<file path="src/rtl/downmix_pkg.sv">
// Shared types and derived-constant helpers for the downmix_decimator front end.
package downmix_pkg;

    typedef enum logic {
        IDLE = 1'b0,
        RUN  = 1'b1
    } state_t;

    function automatic int clog2(input int value);
        int result;
        int v;
        result = 0;
        v = value - 1;
        while (v > 0) begin
            result = result + 1;
            v = v >> 1;
        end
        return result;
    endfunction

    function automatic int lo_half(input int sys_clk_freq, input int mixing_freq);
        return sys_clk_freq / (2 * mixing_freq);
    endfunction

    function automatic int decim_div(input int sys_clk_freq, input int out_rate);
        return sys_clk_freq / out_rate;
    endfunction

    // One sign-extension bit for the negated input plus enough headroom for a full window.
    function automatic int acc_width(input int data_width, input int decim);
        return data_width + 1 + clog2(decim);
    endfunction

endpackage

</file>
<file path="src/rtl/downmix_lo_gen.sv">
// Square-wave local oscillator: lo_sign toggles every LO_HALF cycles while clear is low.
module downmix_lo_gen
    import downmix_pkg::*;
#(
    parameter int LO_HALF = 10
) (
    input  logic clk,
    input  logic rst,
    input  logic clear,
    output logic lo_sign
);

    localparam int CNT_W = (clog2(LO_HALF) > 0) ? clog2(LO_HALF) : 1;
    localparam logic [CNT_W-1:0] CNT_LAST = CNT_W'(LO_HALF - 1);

    logic [CNT_W-1:0] lo_cnt_q, lo_cnt_d;
    logic             lo_sign_q, lo_sign_d;

    always_comb begin
        lo_cnt_d  = lo_cnt_q;
        lo_sign_d = lo_sign_q;
        if (clear) begin
            lo_cnt_d  = '0;
            lo_sign_d = 1'b0;
        end else if (lo_cnt_q == CNT_LAST) begin
            lo_cnt_d  = '0;
            lo_sign_d = ~lo_sign_q;
        end else begin
            lo_cnt_d = lo_cnt_q + 1'b1;
        end
    end

    always_ff @(posedge clk) begin
        if (rst) begin
            lo_cnt_q  <= '0;
            lo_sign_q <= 1'b0;
        end else begin
            lo_cnt_q  <= lo_cnt_d;
            lo_sign_q <= lo_sign_d;
        end
    end

    assign lo_sign = lo_sign_q;

endmodule

</file>
<file path="src/rtl/downmix_decimator.sv">
// Square-wave downmixer with integrate-and-dump decimation.
// Optional feature: define DOWNMIX_SAT_EN to clamp the output and enable the sticky sat_flag.
module downmix_decimator
    import downmix_pkg::*;
#(
    parameter int SYS_CLK_FREQ = 6_400_000,
    parameter int MIXING_FREQ  = 320_000,
    parameter int OUT_RATE     = 16_000,
    parameter int DATA_WIDTH   = 16,
    parameter int SHIFT        = 9
) (
    input  logic                  clk,
    input  logic                  rst,
    input  logic                  start,
    input  logic [DATA_WIDTH-1:0] sample_in,
    output logic [DATA_WIDTH-1:0] sample_out,
    output logic                  sample_valid,
    output logic                  lo_sign,
    output logic                  sat_flag
);

    localparam int LO_HALF   = lo_half(SYS_CLK_FREQ, MIXING_FREQ);
    localparam int DECIM_DIV = decim_div(SYS_CLK_FREQ, OUT_RATE);
    localparam int ACC_WIDTH = acc_width(DATA_WIDTH, DECIM_DIV);
    localparam int DCNT_W    = (clog2(DECIM_DIV) > 0) ? clog2(DECIM_DIV) : 1;
    localparam logic [DCNT_W-1:0] DCNT_LAST = DCNT_W'(DECIM_DIV - 1);

    state_t                        state_q, state_d;
    logic signed [ACC_WIDTH-1:0]   acc_q, acc_d;
    logic        [DCNT_W-1:0]      decim_cnt_q, decim_cnt_d;
    logic                          dump_q, dump_d;
    logic        [DATA_WIDTH-1:0]  pending_q, pending_d;
    logic        [DATA_WIDTH-1:0]  sample_out_q, sample_out_d;
    logic                          sample_valid_q, sample_valid_d;

    logic signed [DATA_WIDTH:0]    sample_ext;
    logic signed [DATA_WIDTH:0]    prod;
    logic signed [ACC_WIDTH-1:0]   prod_ext;
    logic signed [ACC_WIDTH-1:0]   sum;
    logic                          lo_clear;
    logic                          clamp_hit;

    // The LO only advances on RUN cycles that stay in RUN, so it enters every run at phase zero.
    assign lo_clear = !((state_q == RUN) && start);

    downmix_lo_gen #(
        .LO_HALF (LO_HALF)
    ) u_lo_gen (
        .clk     (clk),
        .rst     (rst),
        .clear   (lo_clear),
        .lo_sign (lo_sign)
    );

    assign sample_ext = {sample_in[DATA_WIDTH-1], sample_in};
    assign prod       = lo_sign ? -sample_ext : sample_ext;
    assign prod_ext   = {{(ACC_WIDTH-DATA_WIDTH-1){prod[DATA_WIDTH]}}, prod};
    assign sum        = acc_q + prod_ext;

`ifdef DOWNMIX_SAT_EN
    localparam logic signed [ACC_WIDTH-1:0] OUT_MAX =
        {{(ACC_WIDTH-DATA_WIDTH+1){1'b0}}, {(DATA_WIDTH-1){1'b1}}};
    localparam logic signed [ACC_WIDTH-1:0] OUT_MIN =
        {{(ACC_WIDTH-DATA_WIDTH+1){1'b1}}, {(DATA_WIDTH-1){1'b0}}};

    logic signed [ACC_WIDTH-1:0] scaled;
    logic                        sat_q, sat_d;

    always_comb begin
        scaled    = sum >>> SHIFT;
        clamp_hit = 1'b0;
        pending_d = scaled[DATA_WIDTH-1:0];
        if (scaled > OUT_MAX) begin
            pending_d = OUT_MAX[DATA_WIDTH-1:0];
            clamp_hit = 1'b1;
        end else if (scaled < OUT_MIN) begin
            pending_d = OUT_MIN[DATA_WIDTH-1:0];
            clamp_hit = 1'b1;
        end
    end

    always_comb begin
        sat_d = sat_q | (dump_d & clamp_hit);
    end

    always_ff @(posedge clk) begin
        if (rst) begin
            sat_q <= 1'b0;
        end else begin
            sat_q <= sat_d;
        end
    end

    assign sat_flag = sat_q;
`else
    always_comb begin
        clamp_hit = 1'b0;
        pending_d = DATA_WIDTH'(sum >>> SHIFT);
    end

    assign sat_flag = 1'b0;
`endif

    always_comb begin
        state_d     = state_q;
        acc_d       = acc_q;
        decim_cnt_d = decim_cnt_q;
        dump_d      = 1'b0;
        case (state_q)
            IDLE: begin
                if (start) begin
                    state_d     = RUN;
                    acc_d       = '0;
                    decim_cnt_d = '0;
                end
            end
            RUN: begin
                // Dropping start discards the partial window, even on the dump cycle.
                if (!start) begin
                    state_d     = IDLE;
                    acc_d       = '0;
                    decim_cnt_d = '0;
                end else if (decim_cnt_q == DCNT_LAST) begin
                    dump_d      = 1'b1;
                    acc_d       = '0;
                    decim_cnt_d = '0;
                end else begin
                    acc_d       = sum;
                    decim_cnt_d = decim_cnt_q + 1'b1;
                end
            end
            default: begin
                state_d = IDLE;
            end
        endcase
    end

    // The reduced dump result is staged one cycle before it reaches the output register.
    always_comb begin
        sample_out_d   = dump_q ? pending_q : sample_out_q;
        sample_valid_d = dump_q;
    end

    always_ff @(posedge clk) begin
        if (rst) begin
            state_q        <= IDLE;
            acc_q          <= '0;
            decim_cnt_q    <= '0;
            dump_q         <= 1'b0;
            pending_q      <= '0;
            sample_out_q   <= '0;
            sample_valid_q <= 1'b0;
        end else begin
            state_q        <= state_d;
            acc_q          <= acc_d;
            decim_cnt_q    <= decim_cnt_d;
            dump_q         <= dump_d;
            pending_q      <= dump_d ? pending_d : pending_q;
            sample_out_q   <= sample_out_d;
            sample_valid_q <= sample_valid_d;
        end
    end

    assign sample_out   = sample_out_q;
    assign sample_valid = sample_valid_q;

endmodule

</file>
<file path="config.mk">
export PLATFORM = asap7
export DESIGN_NAME = downmix_decimator
export DESIGN_NICKNAME = d
export VERILOG_FILES = /design/src/rtl/downmix_pkg.sv /design/src/rtl/downmix_lo_gen.sv /design/src/rtl/downmix_decimator.sv
export SDC_FILE = /design/constraint.sdc
export NUM_CORES = 1
export LEC_CHECK = 0
export ABC_AREA = 1
export BUFFER_PORTS_ARGS = -buffer_cell BUFx2_ASAP7_75t_R
export CORE_MARGIN = 1.5
export CORE_UTILIZATION = 30
export CORNER = WC
export DETAILED_ROUTE_END_ITERATION = 10
export SLEW_MARGIN = 0
export SYNTH_ARGS = -nofsm -noshare
export SYNTH_HDL_FRONTEND = slang
export SYNTH_SLANG_ARGS = --single-unit
</file>
<file path="constraint.sdc">
# times in ps, capacitances in fF
create_clock -name clk -period 1480 [get_ports clk]
set_input_delay 222 -clock clk [delete_from_list [all_inputs] [get_ports clk]]
set_output_delay 222 -clock clk [all_outputs]
set_load 1 [all_outputs]
</file>
; Yosys cells after proc, flatten, opt, wreduce, memory -nomap -nowiden
; Cells that the tools add are included.
; Widths: inputs -> output; s select.
[word_totals]
memories = 0
word_cells = 35
in_bits = 19
romBits = 0
mem_bits_rw = 0
output_inout_bits = 19
reg_bits = 75
latch_bits = 0
[op_classes]
n_reduce_logical = 3
shift = 0
n_mul = 0
n_lt_le_gt_ge = 0
n_mux = 13
addsub = 4
bitwise = 3
div_mod_pow = 0
n_eq_ne = 3
[ops]
columns = op, count
row1 = $mux 26, 3
row2 = $pmux 26 s2, 1
row3 = $mux 9, 3
row4 = $add 26x17->26, 1
row5 = $pmux 9 s2, 1
row6 = $mux 17, 1
row7 = $neg 16->17, 1
row8 = $add 9x1->9 const B, 1
row9 = $eq 9x9->1 const B, 1
row10 = $add 4x1->4 const B, 1
row11 = $eq 4x4->1 const B, 1
row12 = $mux 1, 4
row13 = $not 1->1, 3
row14 = $reduce_or 3->1, 1
row15 = $ne 2x2->1 const B, 1
row16 = $reduce_or 2->1, 1
row17 = $logic_and 1x1->1, 1

; Logic depth before layout (Yosys ltp)
; Gate-level depths: netlist (run 1).
[logic_depth]
depth_word = 6
mapped_depth = 18
mapped_depth_nobuf = 17

; Hierarchy
; A second synthesis (run 1) with hierarchy kept.
[unflattened]
hier_cells = 744
hier_area_um2 = 84.710
[modules_own_cells]
columns = mod, seq_area_each_um2, area_each_um2, cells_per_inst, instances
row1 = downmix_decimator, 20.120, 80.963, 715, 1
row2 = downmix_lo_gen, 1.458, 3.747, 29, 1

; Least setup slack after synthesis (run 1)
; Ideal clock, no wire load.
[synth_timing]
path_kind = input port to flip-flop
start = input sample_in[10]
end = register pending_q[14]
setup_slack_ps = 731.5
setup_ps = 29.9
t_arrival_ps = 718.6
stages = 16
t_required_ps = 1450.1
path_cell_list = BUFx3 > NOR2x1 > AND2x2 > AOI21x1 > OAI21x1 > NAND2x2 > BUFx6f > XOR2x1 > INVx3 > NOR2x2 > AO21x1 > AOI21x1 > OAI21x1 > NOR2x1 > NOR2x1 > AOI21x1
[synth_via]
elab_chain_len = 3
[synth_lines]
columns = item, line
row1 = from (decl), downmix_decimator.sv:15  ; input logic [DATA_WIDTH-1:0] sample_in,
row2 = $neg 16->17, downmix_decimator.sv:56  ; assign prod = lo_sign ? -sample_ext : sample_ext;
row3 = $mux 17 *, downmix_decimator.sv:56
row4 = $add 26x17->26 *, downmix_decimator.sv:58  ; assign sum = acc_q + prod_ext;
row5 = to (signal assigned), downmix_decimator.sv:158  ; pending_q <= dump_d ? pending_d : pending_q;
row6 = to (decl), downmix_decimator.sv:32  ; logic [DATA_WIDTH-1:0] pending_q, pending_d;
; Mark *: on every way between the ends. The rest lies on a longest branch, timed or not.
; A chain may end at the register's enable or synchronous reset.

; Final worst setup path (run 1)
[layout_timing]
start = register u_lo_gen.lo_sign_q, in the netlist u_lo_gen.lo_sign
end = register acc_q[20]
[layout_via]
elab_chain_len = 5
[layout_lines]
columns = item, line
row1 = from (decl), downmix_lo_gen.sv:17  ; logic lo_sign_q, lo_sign_d;
row2 = from (signal assigned), downmix_lo_gen.sv:39  ; lo_sign_q <= lo_sign_d;
row3 = $mux 17, downmix_decimator.sv:56
row4 = $add 26x17->26, downmix_decimator.sv:58
row5 = $mux 26, downmix_decimator.sv:123  ; end else if (decim_cnt_q == DCNT_LAST) begin
row6 = $mux 26, downmix_decimator.sv:119  ; if (!start) begin
row7 = $pmux 26 s2, downmix_decimator.sv:109  ; case (state_q)
row8 = to (signal assigned), downmix_decimator.sv:147  ; acc_q <= '0;
row9 = to (signal assigned), downmix_decimator.sv:155  ; acc_q <= acc_d;
row10 = to (decl), downmix_decimator.sv:29  ; logic signed [ACC_WIDTH-1:0] acc_q, acc_d;
; Every way passes these cells.

==> results_dict.tcl, run 1 <==
set metrics [dict create \
    run_status "finished clean" \
    criticalPathCategory "flop to flop" \
    overflow 0 \
    cts_root_buf "BUFx4" \
    nets 806 \
    slew_violations 0 \
    drtIter0Drc 69 \
    drt-total-wl_mm 1.68 \
    synth_top_area_share_pct 24.3 \
    drt_first_pass_iters 4 \
    start_kind "flop" \
    wl_per_cell_um 1.83 \
    r2r_end "acc_q[20]" \
    finalSetupTns_ps 0 \
    slew-limit-headroom_pct 24.4 \
    cts_buffers 9 \
    peakVddDrop_v 0.000442 \
    setup_viol 0 \
    crit_family "simple AND/OR/NAND/NOR gates" \
    cp_num_cells 13 \
    vias_per_cell 6.46 \
    drive_above_1_share_pct 26.5 \
    mostFrequentLayoutCells "INVx1, NAND2x1, NOR2x1, AOI21x1, DFFHQNx1" \
    finClkSkew_ps 6.99 \
    synth_cell_types 39 \
    rsz0062_at_grt "false" \
    setup_ws_ps 612 \
    pwr_density_cell_nw_per_um2 1130 \
    worst-path-buf-inv 2 \
    holdBufCountCts 0 \
    crit_path_top_delay_cell "DFFHQNx1" \
    clockBufferDepth 2 \
    clk_latency_ps 97 \
    syn_inst 787 \
    die-area_um2 408 \
    mostFrequentLayoutCell "INVx1" \
    synth_area_leaders "DFFHQNx1, AOI21x1, NAND2x1" \
    period_minus_slack_ps 868 \
    diodes 0 \
    rows 63 \
    grt_max_degree 42 \
    reg2reg_setup_slack_ps 612 \
    maxCapViolCount 0 \
    grt_pass1_vias 5444 \
    rr_startpoint "u_lo_gen.lo_sign" \
    place_congestion 0.553 \
    worstHoldStart "u_lo_gen.lo_cnt_q[3]" \
    place_ws_ps 616 \
    post-route-period-util_pct 58.6 \
    crit_end "acc_q[20]" \
    drc_errors 0 \
    grt_pass1_wl_mm 2.70 \
    avgSynthCellArea_um2 0.113 \
    crit_required_ps 1550 \
    die_width_um 20.2 \
    fmaxAchievable_ghz 1.15 \
    placed_cell_area_um2 91.4 \
    ys_seq_elements 74 \
    path_clk_slew_ps 43 \
    start_util_pct 30.4 \
    h-tree-depth 3 \
    crit_path_cell_trace "INVx1 > AND2x2 > OAI21x1 > NAND2x2 > XOR2x1 > INVx2 > NOR2x1 > AND2x2 > AND2x4 > NAND2x2 > AND3x2 > OAI21x1 > AOI21x1" \
    cts_resized 0 \
    hpwlAfterDp_mm 1.32 \
    hold_viol 0 \
    grt_usage_pct 5.14 \
    leakagePower_nw 1150 \
    yosysTopAreaCell "DFFHQNx1" \
    vias 5930 \
    finalPower_mw 0.106 \
    cts_post_setup_buffers_inserted 0 \
    ios 38 \
    worst_slew_pin_slew_ps 242 \
    design_area_um2 93.6 \
    coreArea_um2 292 \
    synth_nets 806 \
    hp-class "flop to flop" \
    area_growth_pct 5.55 \
    cts.sinks 74 \
    die_h_um 20.2 \
    worstPathMaxFanout 16 \
    synth.cell_area_um2 88.7 \
    cpPeakStageDelay_ps 185 \
    cp.arrival_ps 937 \
    yosys_warnings 1 \
    port_buffers 36 \
    ant_nets 0 \
    ff2ff_path_depth 13 \
    startpoint "u_lo_gen.lo_sign" \
    ys_seq_area_share_pct 24.3 \
    tritoncts "done" \
    end_kind "flop" \
]
[how the worst min path moves through the flow]
stage	to	slack (ps)	cells past startpoint
floorplan	u_lo_gen.lo_cnt_q[3]	94	2
global placement	u_lo_gen.lo_cnt_q[3]	96	2
detailed placement	u_lo_gen.lo_cnt_q[3]	96	2
CTS	u_lo_gen.lo_cnt_q[3]	97	2
global route	pending_q[2]	101	2
finish	u_lo_gen.lo_cnt_q[3]	96	2
[synthesized netlist by cell type (all sizes together)]
cell,instances
AND2,40
AND3,16
AND4,1
AND5,1
AO21,37
AO22,3
AO32,2
AOI21,77
AOI211,1
BUF,50
DFFHQN,74
INV,132
MAJ,4
NAND2,98
NAND3,10
NOR2,91
NOR3,6
OA21,19
OA211,24
OA22,1
OAI21,60
OAI22,3
OR2,1
OR3,2
OR4,1
TIELO,1
XNOR2,4
XOR2,28
[cells by family (layout without fill, tap and decap cells)]
logic type	Yosys count	count (layout)	share of synthesized area (%)
AO/OA/AOI/OAI	227	227	28.6
XOR/XNOR	32	32	5.83
adder cells (fa/ha/maj)	4	4	0.592
buffers and inverters	182	187	11.1
flip-flops	74	74	24.3
other	1	1	0.0493
AND/OR/NAND/NOR	267	267	29.6
[registers in the layout, summed over array words and instances (netlist names)]
name	count
sample_valid	1
acc_q	25
sample_out	16
dump_q	1
u_lo_gen.lo_sign	1
pending_q	16
state_q	1
u_lo_gen.lo_cnt_q	4
decim_cnt_q	9
[cell type report]
cell class | instances | area [um2]
clock buffers | 11 | 1.56
clock inverters | 5 | 0.714
fillers | 1447 | 198
inverters | 132 | 5.93
multi-input cells | 530 | 57.3
flip-flops and latches | 74 | 21.6
well taps | 126 | 3.67
tie cells | 1 | 0.0437
repair buffers | 39 | 2.84
[where the power goes]
part | leakage, nW | switching, mW | internal (mW)
clock network | 37.4 | 0.0194 | 0.0178
registers | 188 | 0.000444 | 0.0469
logic | 921 | 0.0128 | 0.00710
[worst reg2reg max path, stage delays in order (launching register included)]
cell	delay [ps]
DFFHQNx1	185
INVx1	154
AND2x2	81
OAI21x1	53
NAND2x2	69
XOR2x1	66
INVx2	24
NOR2x1	23
AND2x2	44
AND2x4	33
NAND2x2	19
AND3x2	47
OAI21x1	18
AOI21x1	25
[through the flow]
| step | hold slack, ps | cells | utilization, % |
|---|---|---|---|
| 2_1_floorplan | 94.0 | 787 | - |
| 3_3_place_gp | 96.4 | 902 | 31.3 |
| 3_5_place_dp | 96.0 | 902 | 31.3 |
| 4_1_cts | 96.6 | 918 | 32.1 |
| 5_1_grt | 101 | 918 | 32.1 |
| 6_report | 96.0 | 918 | 32.1 |
[layer usage]
layer	GRT usage [%]	vias to the layer above	wire length [um]
M4	1.25	27	108
M7	0	-	0
M2	12.6	3217	751
M3	9.80	203	778
M6	0	0	0
M1	-	2483	-
M5	1.37	0	41
Note: power is estimated with default switching activity, not from simulation.
==> inputs of run 2 (changes only) <==
==> constraint.sdc (replaced) <==
# times in ps, capacitances in fF
create_clock -name clk -period 720 [get_ports clk]
set_input_delay 108 -clock clk [delete_from_list [all_inputs] [get_ports clk]]
set_output_delay 108 -clock clk [all_outputs]
set_load 1 [all_outputs]
==> run 2 against run 1 <==
Effect of this change:
- register-to-register slack worse by 570 ps
- first-iteration DRC count up 7.2%
- wire length down 0.65%
- count of clock-buffer cells in the layout up 2
- critical path type unchanged
- largest cell class unchanged
==> results_dict.tcl, run 2 (same netlist as run 1, synthesis figures left out) <==
set metrics [dict create \
    coreArea_um2 292 \
    nFillCells 1416 \
    clk_latency_ps 95 \
    ant_nets 0 \
    clockBufferDepth 2 \
    worst_slew_pin_slew_ps 223 \
    nets 814 \
    start_kind "flop" \
    start_util_pct 30.4 \
    cts_resized 0 \
    holdBufCountCts 0 \
    wl_m3_um 765 \
    rows 63 \
    largest_register_ffs 25 \
    tritoncts "done" \
    finalPower_mw 0.219 \
    r2r_end "acc_q[14]" \
    hp-class "input pin to flop" \
    setup_viol 0 \
    grt_usage_pct 5.11 \
    peakVddDrop_v 0.000984 \
    wl_per_cell_um 1.80 \
    top_layer "M5" \
    cts_buffers 9 \
    grt_pass1_wl_mm 2.71 \
    cts_post_setup_buffers_inserted 0 \
    port_buffers 36 \
    vias_per_cell 6.39 \
    path_clk_slew_ps 41 \
    rsz0062_at_grt "false" \
    drtIter0Drc 74 \
    cp.arrival_ps 748 \
    criticalPathCategory "flop to flop" \
    run_status "finished clean" \
    ff2ff_path_depth 15 \
    reg2reg_setup_slack_ps 45 \
    wl_m4_um 96 \
    largest_register "acc_q" \
    hpwlAfterDp_mm 1.35 \
    crit_required_ps 793 \
    mostFrequentLayoutCell "INVx1" \
    rr_startpoint "u_lo_gen.lo_sign" \
    vias 5916 \
    mostFrequentLayoutCells "INVx1, NAND2x1, NOR2x1, AOI21x1, DFFHQNx1" \
    drt-total-wl_mm 1.67 \
    die-area_um2 408 \
    diodes 0 \
    maxCapViolCount 0 \
    grt_max_degree 42 \
    fmaxAchievable_ghz 1.48 \
    leakagePower_nw 1170 \
    finClkSkew_ps 7.57 \
    hold_viol 0 \
    end_kind "flop" \
    drive_above_1_share_pct 27.3 \
    place_congestion 0.573 \
    slew-limit-headroom_pct 30.4 \
    crit_end "acc_q[14]" \
    design_area_um2 94.2 \
    cts_root_buf "BUFx4" \
    startpoint "u_lo_gen.lo_sign" \
    area_growth_pct 6.20 \
    worstPathMaxFanout 7 \
    post-route-period-util_pct 93.8 \
    h-tree-depth 3 \
    worst_hold_slack_ps 53.9 \
    slew_violations 0 \
    cts.sinks 74 \
    grt_pass1_vias 5413 \
    die_h_um 20.2 \
    ios 38 \
    period_minus_slack_ps 675 \
    placed_cell_area_um2 92.0 \
    wirelength_m2_um 771 \
    drc_errors 0 \
    pwr_density_cell_nw_per_um2 2320 \
    overflow 0 \
    die_width_um 20.2 \
    drt_first_pass_iters 3 \
]
run 2: cell count changes in the layout (fill, tap and decap cells not counted):
cell	before	now
BUFx4f	0	1
INVx3	3	2
CKINVDCx6p67	1	0
BUFx6f	0	1
BUFx10	1	2
BUFx2	39	45
BUFx3	0	1
run 2: worst min path at each step:
stage | startpoint | to | slack (ps) | depth (start not counted)
after floorplan | u_lo_gen.lo_cnt_q[3] | u_lo_gen.lo_cnt_q[3] | 94 | 2
after global routing | rst | acc_q[1] | 50 | 2
after CTS | rst | acc_q[1] | 51 | 2
after global placement | u_lo_gen.lo_cnt_q[3] | u_lo_gen.lo_cnt_q[3] | 96 | 2
final | rst | acc_q[1] | 54 | 2
after detailed placement | u_lo_gen.lo_cnt_q[3] | u_lo_gen.lo_cnt_q[3] | 97 | 2
run 2: final cells by class:
type / instances / area (um2) / share of cell area [%]
clock buffers: 13 / 1.88 / 2.00
clock inverters: 3 / 0.292 / 0.310
inverters: 132 / 5.93 / 6.30
multi-input cells: 530 / 57.3 / 60.8
flip-flops and latches: 74 / 21.6 / 22.9
well taps: 126 / 3.67 / 3.90
tie cells: 1 / 0.0437 / 0.0464
repair buffers: 47 / 3.51 / 3.73
run 2: worst max-delay path: stages, from the launching register on:
cell	delay, ps
DFFHQNx1	88
INVx1	69
BUFx6f	56
NAND2x1	26
INVx1	32
NAND2x1	19
AOI21x1	44
NOR2x1	49
NAND2x1	34
INVx1	28
NAND2x1	22
OAI21x1	23
AOI21x1	45
XOR2x1	54
AO21x1	33
AND2x2	29
run 2: per-layer routing:
metal,up-vias,GRT usage [%]
M5,0,1.21
M2,3209,12.7
M6,0,0
M4,28,1.25
M3,181,9.74
M1,2498,-
M7,-,0
run 2: power by group:
part | switching (mW) | internal (mW)
logic | 0.0263 | 0.0147
clock network | 0.0374 | 0.0416
registers | 0.000920 | 0.0965
run 2: metrics by stage:
stage	setup WS [ps]	setup TNS, ps	cells	util, %
2_1_floorplan	85.5	0	787	-
3_3_place_gp	-9.48	-9.48	910	31.5
3_5_place_dp	-11.3	-11.3	910	31.5
4_1_cts	40.7	0	926	32.3
5_1_grt	8.96	0	926	32.3
6_report	44.9	0	926	32.3
==> inputs of run 3 (changes only) <==
--- a/config.mk
+++ b/config.mk
@@ -7,7 +7,6 @@
 export LEC_CHECK = 0
 export ABC_AREA = 1
 export BUFFER_PORTS_ARGS = -buffer_cell BUFx2_ASAP7_75t_R
-export CORE_MARGIN = 1.5
 export CORE_UTILIZATION = 30
 export CORNER = WC
 export DETAILED_ROUTE_END_ITERATION = 10
==> run 3 against run 2 <==
Effect of this change:
- largest cell class unchanged
- wire length up 1.9%
- critical endpoint is now pending_q[11]
- clock skew up 0.37 ps
- count of clock-buffer cells in the layout down 3
- cell count up 0.32%
- via count up 1.0%
- critical path depth unchanged
- clock power down 18%
- core utilization up 0.092 points
- non-clock buffer count up 3
- first-iteration DRC count up 42%
- die area down 9.7%
- total power down 6.5%
==> results_dict.tcl, run 3 (same netlist as run 1, synthesis figures left out) <==
set metrics [dict create \
    run_status "finished clean" \
    period_minus_slack_ps 681 \
    die_width_um 19.2 \
    cts_root_buf "BUFx4" \
    setup_viol 0 \
    cp.arrival_ps 756 \
    grt_pass1_wl_mm 2.75 \
    combPwrFrac_pct 20.6 \
    start_kind "flop" \
    holdBufCountCts 0 \
    largest_register "acc_q" \
    whs_path_depth 2 \
    ff2ff_path_depth 15 \
    place_congestion 0.574 \
    p_int_mw 0.135 \
    final_core_util_pct 32.3 \
    port_buffers 36 \
    finClkSkew_ps 7.95 \
    worst_slew_pin_slew_ps 220 \
    worstPathMaxFanout 13 \
    hpwlAfterDp_mm 1.37 \
    mostFrequentLayoutCells "INVx1, NAND2x1, NOR2x1, AOI21x1, DFFHQNx1" \
    slew_violations 0 \
    hold_viol 0 \
    vias_per_cell 6.43 \
    crit_required_ps 794 \
    grt_max_degree 37 \
    grt_pass1_vias 5596 \
    ant_nets 0 \
    criticalPathCategory "flop to flop" \
    drc_errors 0 \
    placed_cell_area_um2 92.2 \
    overflow 0 \
    end_kind "flop" \
    finalSetupTns_ps 0 \
    drt_first_pass_iters 5 \
    nets 817 \
    tritoncts "done" \
    h-tree-depth 3 \
    clockPowerShare_pct 31.7 \
    nFillCells 1462 \
    hp-class "input pin to flop" \
    cts_resized 0 \
    die-area_um2 368 \
    largest_register_ffs 25 \
    p_seq_share_pct 47.7 \
    path_clk_slew_ps 44 \
    post-route-period-util_pct 94.6 \
    pwr_density_cell_nw_per_um2 2170 \
    grt_usage_pct 5.86 \
    clk_latency_ps 97 \
    vias 5975 \
    fmaxAchievable_ghz 1.47 \
    diodes 0 \
    wl_per_cell_um 1.83 \
    area_growth_pct 6.16 \
    leakagePower_nw 1160 \
    clockBufferDepth 2 \
    slew-limit-headroom_pct 31.2 \
    cts.sinks 74 \
    swShare_pct 33.3 \
    maxCapViolCount 0 \
    drive_above_1_share_pct 27.5 \
    die_h_um 19.2 \
    p_sw_mw 0.0681 \
    drtIter0Drc 105 \
    coreArea_um2 291 \
    cts_buffers 9 \
    mostFrequentLayoutCell "INVx1" \
    drt-total-wl_mm 1.70 \
    rsz0062_at_grt "false" \
    start_util_pct 30.5 \
    peakVddDrop_v 0.000706 \
    design_area_um2 94.2 \
    rows 63 \
    ios 38 \
]
## run 3: layer usage
layer	routed length, um	vias to the layer above	global-route usage (%)
M7	0	-	0
M6	0	0	0
M5	36	0	1.46
M4	104	31	1.35
M3	802	190	11.5
M2	758	3248	14.2
M1	-	2506	-
## run 3: through the flow
step	hold WS [ps]	setup WS [ps]	cells	total power, mW
2_1_floorplan	94.0	85.5	787	0.137
3_3_place_gp	95.9	13.8	912	0.144
3_5_place_dp	97.6	5.98	912	0.144
4_1_cts	47.9	30.6	928	0.206
5_1_grt	44.9	7.45	929	0.211
6_report	49.6	38.7	929	0.204
## run 3: timing repair
| item | CTS | global route |
|---|---|---|
| endpoints found under the hold margin | 0 | 0 |
| endpoints found under the setup margin | 0 | 2 |
| setup buffers | 0 | 1 |
## run 3: cell type report
type | count | area (um2) | share of cell area (%)
clock inverter | 6 | 0.816 | 0.867
timing repair buffer | 50 | 3.81 | 4.04
multi-input combinational | 530 | 57.3 | 60.8
sequential | 74 | 21.6 | 22.9
tie | 1 | 0.0437 | 0.0464
clock buffer | 10 | 1.04 | 1.10
inverter | 132 | 5.93 | 6.30
tap | 126 | 3.67 | 3.90
## run 3: power by group through the flow
stage / registers [mW] / logic (mW) / clock network (mW)
finish: 0.0976 / 0.0421 / 0.0648
global route: 0.0976 / 0.0443 / 0.0696
global placement: 0.102 / 0.0421 / 0
detailed placement: 0.102 / 0.0422 / 0
floorplan: 0.102 / 0.0359 / 0
CTS: 0.0975 / 0.0423 / 0.0663
## run 3: critical path, cell delays in order (launching register included)
cell      delay (ps)
DFFHQNx1          89
BUFx2             81
AOI21x1           66
BUFx6f            43
NOR2x1            17
OAI21x1           31
NAND2x1           39
NOR2x1            26
AOI21x1           40
OAI21x1           45
NAND2x1           42
NAND2x2           25
NAND2x2           22
AND3x2            47
NOR2x1            21
AOI21x1           19
## run 3: path summary, 6_finish.rpt
kind	end	start	slack [ps]
worst min-delay path	acc_q[1]	rst	50
worst max-delay path	pending_q[11]	u_lo_gen.lo_sign	39
worst max register to register	pending_q[11]	u_lo_gen.lo_sign	39
worst min register to register	u_lo_gen.lo_cnt_q[3]	u_lo_gen.lo_cnt_q[3]	97
